## config.mk

```make
export PLATFORM = ihp-sg13g2
export DESIGN_NAME = atm_keypad_frontend
export DESIGN_NICKNAME = d
export VERILOG_FILES = /design/src/rtl/atm_keypad_pkg.sv /design/src/rtl/atm_keypad_frontend_timer.sv /design/src/rtl/atm_keypad_frontend.sv
export SDC_FILE = /design/constraint.sdc
export NUM_CORES = 1
export LEC_CHECK = 0
export BUFFER_PORTS_ARGS = -buffer_cell sg13g2_buf_2
export CORE_MARGIN = 20
export CORE_UTILIZATION = 25
export CTS_BUF_LIST = sg13g2_buf_2 sg13g2_buf_4 sg13g2_buf_8
export DETAILED_ROUTE_END_ITERATION = 12
export PLACE_DENSITY_LB_ADDON = 0.12
export SLEW_MARGIN = 20
export SYNTH_ARGS = -nofsm -noshare
export SYNTH_HDL_FRONTEND = slang
export SYNTH_SLANG_ARGS = --single-unit
```

## constraint.sdc

```tcl
create_clock -name clk -period 1.54 [get_ports clk]
set_clock_uncertainty 0.05 [all_clocks]
set_input_delay 0.231 -clock clk [delete_from_list [all_inputs] [get_ports clk]]
set_output_delay 0.231 -clock clk [all_outputs]
set_load 0.005 [all_outputs]
```

## src/rtl/atm_keypad_pkg.sv

```systemverilog
// Shared encodings for the ATM keypad front end: FSM states, control key codes
// and PIN geometry.
package atm_keypad_pkg;

  typedef enum logic [2:0] {
    ST_IDLE      = 3'd0,
    ST_ACC_ENTRY = 3'd1,
    ST_PIN_ENTRY = 3'd2,
    ST_VERIFY    = 3'd3,
    ST_SESSION   = 3'd4,
    ST_LOCKED    = 3'd5
  } state_t;

  localparam logic [3:0] KEY_CLEAR  = 4'hA;
  localparam logic [3:0] KEY_ENTER  = 4'hB;
  localparam logic [3:0] KEY_CANCEL = 4'hC;

  localparam int PIN_DIGITS = 4;

  function automatic logic is_digit(input logic [3:0] k);
    return (k <= 4'd9);
  endfunction

endpackage

```

## src/rtl/atm_keypad_frontend_timer.sv

```systemverilog
// Loadable down-counter: load presets MAX_COUNT-1, enable counts toward zero,
// expire flags the enabled terminal-count cycle.
module atm_cycle_timer #(
  parameter int unsigned MAX_COUNT = 16
) (
  input  logic clk,
  input  logic rst,
  input  logic load_i,
  input  logic en_i,
  output logic expire_o
);

  localparam int unsigned W = (MAX_COUNT > 1) ? $clog2(MAX_COUNT) : 1;
  localparam logic [W-1:0] LOAD_VAL = W'(MAX_COUNT - 1);

  logic [W-1:0] cnt_q, cnt_d;

  always_comb begin
    cnt_d = cnt_q;
    if (load_i)
      cnt_d = LOAD_VAL;
    else if (en_i && (cnt_q != '0))
      cnt_d = cnt_q - W'(1);
  end

  always_ff @(posedge clk) begin
    if (rst)
      cnt_q <= '0;
    else
      cnt_q <= cnt_d;
  end

  assign expire_o = en_i && (cnt_q == '0);

endmodule

```

## src/rtl/atm_keypad_frontend.sv

```systemverilog
// Keypad credential collector and attempt/lock sequencer for the ATM core.
// Optional inactivity abort is built when ATM_KEYPAD_TIMEOUT_EN is defined.
module atm_keypad_frontend
  import atm_keypad_pkg::*;
#(
  parameter int unsigned MAX_ATTEMPTS   = 3,
  parameter int unsigned TIMEOUT_CYCLES = 1000,
  parameter int unsigned LOCK_CYCLES    = 5000
) (
  input  logic        clk,
  input  logic        rst,
  input  logic        card_in,
  input  logic        key_valid,
  input  logic [3:0]  key_code,
  input  logic        auth_valid,
  input  logic        auth_ok,
  output logic [3:0]  acc_num,
  output logic [15:0] pin,
  output logic        cred_valid,
  output logic [2:0]  state,
  output logic [1:0]  attempts_left,
  output logic        locked,
  output logic        timeout
);

  localparam logic [1:0] ATT_MAX = 2'(MAX_ATTEMPTS);

  if (MAX_ATTEMPTS < 1 || MAX_ATTEMPTS > 3) begin : g_bad_attempts
    $error("MAX_ATTEMPTS must be 1..3");
  end
  if (TIMEOUT_CYCLES < 2 || LOCK_CYCLES < 2) begin : g_bad_cycles
    $error("TIMEOUT_CYCLES and LOCK_CYCLES must be at least 2");
  end

  state_t      state_q, state_d;
  logic [3:0]  acc_q, acc_d;
  logic [15:0] pin_q, pin_d;
  logic [2:0]  cnt_q, cnt_d;
  logic [1:0]  att_q, att_d;
  logic        cred_q, cred_d, locked_q, locked_d, tmo_q, tmo_d;
  logic        lock_exp, tmo_exp;

  // A key arriving with the card-removal edge is dropped.
  logic key_ok, key_dig, key_ent, key_clr, key_can;
  assign key_ok  = key_valid && card_in;
  assign key_dig = key_ok && is_digit(key_code);
  assign key_ent = key_ok && (key_code == KEY_ENTER);
  assign key_clr = key_ok && (key_code == KEY_CLEAR);
  assign key_can = key_ok && (key_code == KEY_CANCEL);

  atm_cycle_timer #(.MAX_COUNT(LOCK_CYCLES)) u_lock_timer (
    .clk      (clk),
    .rst      (rst),
    .load_i   (state_q != ST_LOCKED),
    .en_i     (state_q == ST_LOCKED),
    .expire_o (lock_exp)
  );

`ifdef ATM_KEYPAD_TIMEOUT_EN
  logic tmo_active;
  assign tmo_active = (state_q == ST_ACC_ENTRY) || (state_q == ST_PIN_ENTRY) ||
                      (state_q == ST_VERIFY)    || (state_q == ST_SESSION);

  atm_cycle_timer #(.MAX_COUNT(TIMEOUT_CYCLES)) u_tmo_timer (
    .clk      (clk),
    .rst      (rst),
    .load_i   (!tmo_active || key_valid || auth_valid || (state_d != state_q)),
    .en_i     (tmo_active),
    .expire_o (tmo_exp)
  );
`else
  assign tmo_exp = 1'b0;
`endif

  always_ff @(posedge clk) begin
    if (rst) begin
      state_q  <= ST_IDLE;
      acc_q    <= '0;
      pin_q    <= '0;
      cnt_q    <= '0;
      att_q    <= ATT_MAX;
      cred_q   <= 1'b0;
      locked_q <= 1'b0;
      tmo_q    <= 1'b0;
    end else begin
      state_q  <= state_d;
      acc_q    <= acc_d;
      pin_q    <= pin_d;
      cnt_q    <= cnt_d;
      att_q    <= att_d;
      cred_q   <= cred_d;
      locked_q <= locked_d;
      tmo_q    <= tmo_d;
    end
  end

  // Card removal beats timeout, which beats auth results and keys.
  always_comb begin
    state_d = state_q;
    if ((state_q != ST_LOCKED) && (state_q != ST_IDLE) && !card_in)
      state_d = ST_IDLE;
    else if (tmo_exp)
      state_d = ST_IDLE;
    else begin
      unique case (state_q)
        ST_IDLE:      if (card_in) state_d = ST_ACC_ENTRY;
        ST_ACC_ENTRY: if (key_can) state_d = ST_IDLE;
                      else if (key_ent && (cnt_q != '0)) state_d = ST_PIN_ENTRY;
        ST_PIN_ENTRY: if (key_can) state_d = ST_IDLE;
                      else if (key_ent && (cnt_q == 3'(PIN_DIGITS))) state_d = ST_VERIFY;
        ST_VERIFY:    if (auth_valid) begin
                        if (auth_ok)           state_d = ST_SESSION;
                        else if (att_q <= 2'd1) state_d = ST_LOCKED;
                        else                   state_d = ST_PIN_ENTRY;
                      end
        ST_SESSION:   if (key_can) state_d = ST_IDLE;
        ST_LOCKED:    if (lock_exp) state_d = ST_IDLE;
        default:      state_d = ST_IDLE;
      endcase
    end
  end

  always_comb begin
    acc_d = acc_q;
    pin_d = pin_q;
    cnt_d = cnt_q;
    att_d = att_q;
    unique case (state_q)
      ST_ACC_ENTRY: begin
        if (key_dig) begin
          acc_d = key_code;
          cnt_d = 3'd1;
        end else if (state_d == ST_PIN_ENTRY) begin
          cnt_d = '0;
        end
      end
      ST_PIN_ENTRY: begin
        if (key_dig && (cnt_q < 3'(PIN_DIGITS))) begin
          pin_d = {pin_q[11:0], key_code};
          cnt_d = cnt_q + 3'd1;
        end else if (key_clr) begin
          pin_d = '0;
          cnt_d = '0;
        end
      end
      ST_VERIFY: begin
        if (state_d == ST_SESSION) begin
          att_d = ATT_MAX;
        end else if (state_d == ST_LOCKED) begin
          att_d = '0;
        end else if (state_d == ST_PIN_ENTRY) begin
          att_d = att_q - 2'd1;
          pin_d = '0;
          cnt_d = '0;
        end
      end
      ST_LOCKED: if (state_d == ST_IDLE) att_d = ATT_MAX;
      default: ;
    endcase
    if (state_d == ST_IDLE) begin
      acc_d = '0;
      pin_d = '0;
      cnt_d = '0;
    end
    cred_d   = (state_q == ST_PIN_ENTRY) && (state_d == ST_VERIFY);
    locked_d = (state_d == ST_LOCKED);
    tmo_d    = tmo_exp && card_in;
  end

  assign acc_num       = acc_q;
  assign pin           = pin_q;
  assign cred_valid    = cred_q;
  assign state         = state_q;
  assign attempts_left = att_q;
  assign locked        = locked_q;
  assign timeout       = tmo_q;

endmodule
```

# == Word level (Yosys, flattened, before mapping) ==
# Index checks and enable logic that the tools add are counted.
# totals
regBits,43
inputBits,10
output_inout_bits,28
elab_cells,97
# op_classes
add_sub_neg,3
magnitude_cmp,3
eq_ne,20
mux,32
n_reduce_logical,30
# op_table
op,n
$mux 16,5
$mux 3,17
$pmux 16 s2,1
$mux 13,2
$pmux 3 s6,1
$eq 3x3->1 const B,5
$logic_and 1x1->1,13
$logic_not 13->1,1
$reduce_bool 13->1,1
$sub 13x1->13 const B,1
$eq 3x2->1 const B,4
$eq 4x4->1 const B,3
$pmux 3 s3,1
$reduce_bool 3->1,3
$mux 2,4
$ne 2x2->1 const B,4
$logic_not 3->1,2
$ne 3x3->1 const B,2
$reduce_bool 2->1,3
$reduce_and 5->1,1
$le 4x4->1 const B,1
$ne 4x4->1 const B,1
$pmux 2 s2,1
$reduce_and 4->1,1
9 further kinds,10

# == Logic depth before layout (Yosys ltp) ==
# Gate-level depths: netlist of the first run.
# depth
word_depth,12
depth_mapped,12
depth_no_buf,7

# == Cells and area by module ==
# A second synthesis of the first run with hierarchy kept.
# hier_totals
cells_unflattened,270
area_unflattened_um2,4310.2
# by_module_without_submodules
mod,n_inst,cells_each,area_each_um2,seq_area_each_um2
atm_keypad_frontend,1,188,3009.3,1469.7
atm_cycle_timer,1,82,1300.9,636.9

# == Least setup slack after synthesis of the first run ==
# Ideal clock, no wire load.
# synth_path
path_kind,register -> register
from,register u_lock_timer.cnt_q[1]
to,register pin_q[0] (netlist: pin[0])
setup_ps,124
t_arrival_ps,1252
required_ps,1366
setup_slack_ps,114
stages_incl_launch_ff,11
path_buffers,3
synth_period_minus_slack_ps,1426
cell_sequence,dfrbpq_1 -> nor4_2 -> nand2_2 -> o21ai_1 -> and3_1 -> buf_8 -> nand4_1 -> buf_4 -> buf_8 -> nand3_1 -> a21oi_1
# synth_between
elab_chain_cells,8
elab_cells_between_ends,14
classes_between,6 x eq/ne; 3 x mux; 5 x reduce/logical
# synth_lines
element,line_no,text
"start, declared",atm_keypad_frontend_timer.sv:16,"logic [W-1:0] cnt_q, cnt_d;"
"start signal, assigned",atm_keypad_frontend_timer.sv:30,cnt_q <= cnt_d;
$logic_not 13->1 *,atm_keypad_frontend_timer.sv:33,assign expire_o = en_i && (cnt_q == '0);
$logic_and 1x1->1 *,atm_keypad_frontend_timer.sv:33,
$mux 3 *,atm_keypad_frontend.sv:117,ST_LOCKED: if (lock_exp) state_d = ST_IDLE;
$pmux 3 s6 *,atm_keypad_frontend.sv:105,unique case (state_q)
$mux 3 *,atm_keypad_frontend.sv:100,if ((state_q != ST_LOCKED) && (state_q != ST_IDLE) && !card_in)
"$eq 3x3->1, or another cell as far along",atm_keypad_frontend.sv:147,if (state_d == ST_SESSION) begin
$ne 2x2->1 (no line),n/a,
$reduce_and 5->1 (no line),n/a,
"end signal, assigned",atm_keypad_frontend.sv:88,pin_q <= pin_d;
"end, declared",atm_keypad_frontend.sv:37,"logic [15:0] pin_q, pin_d;"
# Mark *: on every way between the ends. The rest lies on a longest branch, timed or not.
# A chain may end at the register's enable or synchronous reset.

# == Final worst setup path of the first run ==
# layout_path
from,register u_lock_timer.cnt_q[9]
to,register pin_q[3] (netlist: pin[3])
# The elaborated chain is that of the path after synthesis.

==> reports/metrics.cfg, run 1 <==
[cts]
clock-sinks = 43
hold_buffers = 0
clock_path_buffers = 2
clkTransAtPathRegs_ns = 0.05
insertion_delay_ns = 0.23
cts_tree = done
cts_max_level = 3
root_buffer = buf_4
cts_buffers = 9

[die]
fp.dieW_um = 172
rows = 34
start_util = 0.258
taps = 0
coreArea_um2 = 17000
die_area_um2 = 29700
die_y_um = 172
io_pins = 38

[sta]
finalWorstSetupSlack_ns = 0.0676
period_share = 0.956
drv_slew = 0
rsz0062_at_grt = true
hold_slack_ns = 0.105
setup_viol = 0
tightest_slew_ns = 0.265
hold_viol = 0
fanout_violations = 0
max_slew_margin = 0.894
max_freq_mhz = 679
min_period_ns = 1.47

[critical_path]
reg2reg_depth = 9
critPathLaunchType = flip-flop
cp-end-kind = flip-flop
criticalPathCategory = flip-flop to flip-flop
crit_required_ns = 1.60
cp_max_fo = 6
r2r-end = pin[3]$_SDFFE_PP0P_
worstReg2RegStart = u_lock_timer.cnt_q[9]$_SDFFE_PP0P_
r2r_slack_ns = 0.07
crit_arrival_ns = 1.53

[cells_and_area]
multiInputGateArea_um2 = 2020
design_area_um2 = 5590
antenna_cells = 0
layout.nets = 418
fill_cells = 1154
regArea_um2 = 2110
syn_to_final_growth_pct = 27.7
drive_gt1_frac = 0.192
stdcell_count = 411

[synth]
ys.flop_type = dfrbpq_1
synth_area_um2 = 4380
ys_seq_elements = 43
syn_area_per_cell_um2 = 16.0
yosysSeqAreaShare = 0.481
netlist_instances = 274
synth_top_area_cell = dfrbpq_1
synthXorXnorAreaFrac = 0.0232
synth_area_leaders = dfrbpq_1 (48%), a21oi_1 (8.1%), nand3_1 (4.8%)
synth_comb_area_leader = simple AND/OR/NAND/NOR gates
yosysTopAreaCellShare = 0.481
synth_cell_type_count = 34
post-synth-top-count-cell = dfrbpq_1
synth_compound_area_frac = 0.168
synth_common_cells = dfrbpq_1 (43), a21oi_1 (39), nand3_1 (23)
synth_warnings = 1
synthSimpleGateAreaFrac = 0.258
synth.area.mux_share = 0

[routing]
drtIter0Drc = 137
wl_metal3_um = 4230
wl_per_cell_um = 23.1
wl_metal2_um = 5170
routed-wl-metal4_um = 100
drc = 0
final_antenna_net_count = 0
avgViaCountPerCell = 5.49
first_pass_iters = 4
num_vias = 2257
wl_um = 9490

[power]
power_density_nw_per_um2 = 388
vdd_ir_drop_max_mv = 3.90
power_leakage_uw = 0.726
power_uw = 2170

[grt]
grt_util_metal3 = 0.0728
grt_max_degree = 9
grt-busiest-layer = Metal2
grt_pass1_vias = 2331
grt_util_all_layers = 0.0451
gr-total-overflow = 0
metal2_usage = 0.112
antenna_found_initial = 0
grt_use_metal4 = 0.000155
grt_pass1_wl_um = 14800

[outcome]
status = completed

[placed_design]
dp_cells = 394
gp_congestion = 0.476
placed_area_um2 = 5290
hpwl_um = 7500
portBuffers = 36
dp_slack_ns = -0.0385

[min_path]
hold_depth = 2
holdCritPathClass = input pin to flip-flop
hold_path_end = u_lock_timer.cnt_q[1]$_SDFFE_PP0P_
hp-start = rst

[flow_run]
drv_cap = 0

worst max-delay path, stage by stage (launching register included):
cell and delay [ns]:
dfrbpq_1 0.18, or2_1 0.11, or4_1 0.18, o21ai_1 0.17, and3_2 0.21, nand2b_1 0.06
o21ai_1 0.14, buf_8 0.13, buf_8 0.08, a21oi_1 0.03
cell usage in the layout, fill, tap and decap left out, drive strengths merged, types with 5 or more instances in the layout:
cell type,count
tiehi,43
nor2b,9
dfrbpq,43
and2,5
a21oi,39
nor3,18
a22oi,19
nand2,18
nand3,23
buf,107
inv,15
o21ai,12
nand2b,10
nor2,15
nor4,7
where the power goes:
part | switching, µW | internal [µW]
clock network | 264 | 225
registers | 5.08 | 1510
logic | 96.4 | 76.1
metal layers:
layer,part of all wire,up-vias
Metal1,-,1243
Metal2,0.54,984
Metal3,0.45,30
Metal4,0.011,0
Metal5,0,-
final cells by class:
type                            count  share of cell area
Inverter                           10             0.00973
Timing Repair Buffer               98               0.168
Sequential cell                    43               0.377
Tie cell                           44              0.0571
Clock inverter                      5             0.00487
Clock buffer                        9              0.0234
Multi-Input combinational cell    202               0.360
how the worst max path moves through the flow:
stage	start	end	slack, ns	cells after the start
CTS	u_lock_timer.cnt_q[9]$_SDFFE_PP0P_	acc_num[2]$_SDFFE_PP0P_	0.02	9
detailed placement	key_code[3]	acc_num[2]$_SDFFE_PP0P_	-0.04	11
floorplan	u_lock_timer.cnt_q[1]$_SDFFE_PP0P_	pin[0]$_SDFFE_PP0P_	0.11	10
finish	u_lock_timer.cnt_q[9]$_SDFFE_PP0P_	pin[3]$_SDFFE_PP0P_	0.07	9
global placement	key_code[3]	pin[8]$_SDFFE_PP0P_	-0.05	11
global route	u_lock_timer.cnt_q[4]$_SDFFE_PP0P_	pin[13]$_SDFFE_PP0P_	-0.06	9
metrics by stage:
stage / TNS [ns] / util
2_1_floorplan: 0 / -
3_3_place_gp: -0.707 / 0.312
3_5_place_dp: -0.459 / 0.312
4_1_cts: 0 / 0.321
5_1_grt: -0.810 / 0.330
6_report: 0 / 0.330
cell families after synthesis:
| group | count (synthesis) |
|---|---|
| and+or+nand+nor | 120 |
| AOI/OAI and AO/OA | 75 |
| other | 2 |
| xor gates and xnor gates | 7 |
| DFF | 43 |
| buffers and inverters | 27 |
registers in the layout, indices dropped and copies added (netlist names):
register,flops
attempts_left,2
locked,1
pin,16
u_lock_timer.cnt_q,13
cnt_q,3
cred_valid,1
state,3
acc_num,4
repair_timing:
action / 4_1_cts / 5_1_grt
resized for setup: 0 / 17
setup buffers: 0 / 3
endpoints found under the setup margin: 0 / 23
hold endpoints to repair: 0 / 0
(Power assumes the default switching activity.)
==> inputs of run 2 (changes only) <==
--- a/config.mk
+++ b/config.mk
@@ -5,11 +5,12 @@
 export SDC_FILE = /design/constraint.sdc
 export NUM_CORES = 1
 export LEC_CHECK = 0
-export BUFFER_PORTS_ARGS = -buffer_cell sg13g2_buf_2
+export CAP_MARGIN = 10
 export CORE_MARGIN = 20
 export CORE_UTILIZATION = 25
 export CTS_BUF_LIST = sg13g2_buf_2 sg13g2_buf_4 sg13g2_buf_8
 export DETAILED_ROUTE_END_ITERATION = 12
+export DONT_BUFFER_PORTS = 1
 export PLACE_DENSITY_LB_ADDON = 0.12
 export SLEW_MARGIN = 20
 export SYNTH_ARGS = -nofsm -noshare
==> constraint.sdc (replaced) <==
create_clock -name clk -period 1.85 [get_ports clk]
set_clock_uncertainty 0.05 [all_clocks]
set_input_delay 0.2775 -clock clk [delete_from_list [all_inputs] [get_ports clk]]
set_output_delay 0.2775 -clock clk [all_outputs]
set_load 0.005 [all_outputs]
==> reports/metrics.cfg, run 2 (synthesis gave the netlist of run 1 again) <==
[die]
die_area_um2 = 29700  ; unchanged
taps = 0  ; unchanged
die_y_um = 172  ; unchanged
coreArea_um2 = 17000  ; unchanged
fp.dieW_um = 172  ; unchanged
io_pins = 38  ; unchanged
rows = 34  ; unchanged
start_util = 0.258  ; unchanged

[cells_and_area]
largest_register_ffs = 16  ; unchanged
layout.nets = 345  ; -17%
fill_cells = 1195  ; +3.6%
syn_to_final_growth_pct = 9.69
antenna_cells = 0  ; unchanged
drive_gt1_frac = 0.0533  ; -0.139
layout_common_cells = dfrbpq_1 (43), tiehi (43), a21oi_1 (39)

[placed_design]
portBuffers = 0  ; -100%
hpwl_um = 7140  ; -4.8%
gp_congestion = 0.477  ; +0.27%

[power]
comb_power_share = 0.050  ; -0.029
power_density_nw_per_um2 = 368  ; -5.2%
power_leakage_uw = 0.762  ; +4.9%
p_clk_frac = 0.239  ; +0.014
p_switching_uw = 301  ; -18%
p_int_uw = 1470  ; -19%
vdd_ir_drop_max_mv = 2.49  ; -36%
switching_share = 0.170  ; +0.00185
sequentialPowerShare = 0.711  ; +0.016

[critical_path]
crit_required_ns = 1.92  ; +0.32 ns
cp_cell_sequence = or2_1 > or4_1 > o21ai_1 > buf_1 > nand2b_1 > nand2b_1 > o21ai_1 > buf_1 > a21oi_1
criticalPathCategory = flip-flop to flip-flop
cp-end-kind = flip-flop
cp_slowest_cell = o21ai_1
r2r_slack_ns = 0.22  ; +0.15 ns
slowest_delay_ns = 0.21  ; about the same
crit_arrival_ns = 1.70  ; +0.17 ns
critPathTopFamily = simple AND/OR/NAND/NOR gates
cp_num_buf_inv = 2  ; unchanged
critPathLaunchType = flip-flop
cp_max_fo = 7  ; +1

[flow_run]
drv_cap = 0  ; unchanged

[routing]
wl_um = 9210  ; -2.9%
drc = 0  ; unchanged
routed-wl-metal4_um = 108  ; +8.0%
wl_metal2_um = 4930  ; -4.7%
wl_per_cell_um = 27.3  ; +18%
first_pass_iters = 4  ; unchanged
drtIter0Drc = 142  ; +3.6%
final_antenna_net_count = 0  ; unchanged
wl_metal3_um = 4180  ; -1.1%
avgViaCountPerCell = 6.29  ; +15%
num_vias = 2127  ; -5.8%

[cts]
hold_buffers = 0  ; unchanged
cts-resized-gates = 0  ; unchanged
clock_path_buffers = 2  ; unchanged
postCtsSetupBuffers = 0  ; unchanged
clkTransAtPathRegs_ns = 0.05  ; about the same
cts_buffers = 9  ; unchanged
cts_tree = done
clock-sinks = 43  ; unchanged
cts_max_level = 3  ; unchanged
insertion_delay_ns = 0.24  ; about the same
root_buffer = buf_4

[sta]
hold_slack_ns = 0.0428  ; -0.0623 ns
drv_slew = 0  ; unchanged
rsz0062_at_grt = false
fanout_violations = 0  ; unchanged
period_share = 0.882  ; -0.0743
min_period_ns = 1.63  ; +0.159 ns
tightest_slew_ns = 0.255  ; -0.0102 ns
setup_tns_ns = 0  ; unchanged
hold_viol = 0  ; unchanged
setup_viol = 0  ; unchanged
max_freq_mhz = 613  ; -9.7%
max_slew_margin = 0.898  ; +0.00408

[grt]
grt_max_degree = 14  ; +5
gr-total-overflow = 0  ; unchanged
antenna_found_initial = 0  ; unchanged
grt_util_all_layers = 0.0449  ; -0.000204
grt_pass1_vias = 2228  ; -4.4%
grt_pass1_wl_um = 14400  ; -2.7%

[min_path]
holdCritPathClass = input pin to flip-flop

[outcome]
status = completed

[run 2: path summary, 6_finish.rpt]
kind         cells past startpoint                                start                                   to
min reg2reg                      2  u_lock_timer.cnt_q[12]$_SDFFE_PP0P_  u_lock_timer.cnt_q[12]$_SDFFE_PP0P_
max reg2reg                      9   u_lock_timer.cnt_q[9]$_SDFFE_PP0P_                  pin[7]$_SDFFE_PP0P_
max                              9   u_lock_timer.cnt_q[9]$_SDFFE_PP0P_                  pin[7]$_SDFFE_PP0P_
min                              1                                  rst   u_lock_timer.cnt_q[9]$_SDFFE_PP0P_
[run 2: power groups by stage]
stage / registers (µW) / logic [µW] / clock network (µW)
floorplan: 1270 / 84.6 / 0
global placement: 1280 / 87.7 / 0
detailed placement: 1280 / 86.1 / 0
CTS: 1260 / 86.6 / 452
global route: 1260 / 99.2 / 491
finish: 1260 / 87.8 / 423
[run 2: cell type report]
type | count | area, µm² | share of cell area
clock inverter | 5 | 27.2 | 0.00566
multi-input combinational | 202 | 1970 | 0.410
timing repair buffer | 25 | 198 | 0.0411
tie | 44 | 319 | 0.0664
inverter | 10 | 54.4 | 0.0113
clock buffer | 9 | 131 | 0.0272
sequential | 43 | 2110 | 0.438
[run 2: per-stage QoR]
step | utilization | worst slack, ns | area, µm² | instances | total power, µW
after global routing | 0.283 | 0.0425 | 4810 | 338 | 1850
after floorplan | - | 0.424 | 4690 | 316 | 1360
final | 0.283 | 0.219 | 4810 | 338 | 1770
after CTS | 0.283 | 0.202 | 4810 | 338 | 1800
after detailed placement | 0.274 | 0.176 | 4650 | 324 | 1360
after global placement | 0.274 | 0.193 | 4650 | 324 | 1360
[run 2: routing by layer]
layer   vias up  GRT usage  share of wire
Metal5        -          0              0
Metal4        0          0          0.012
Metal3       22     0.0740           0.45
Metal2     1005      0.110           0.53
Metal1     1100          -              -
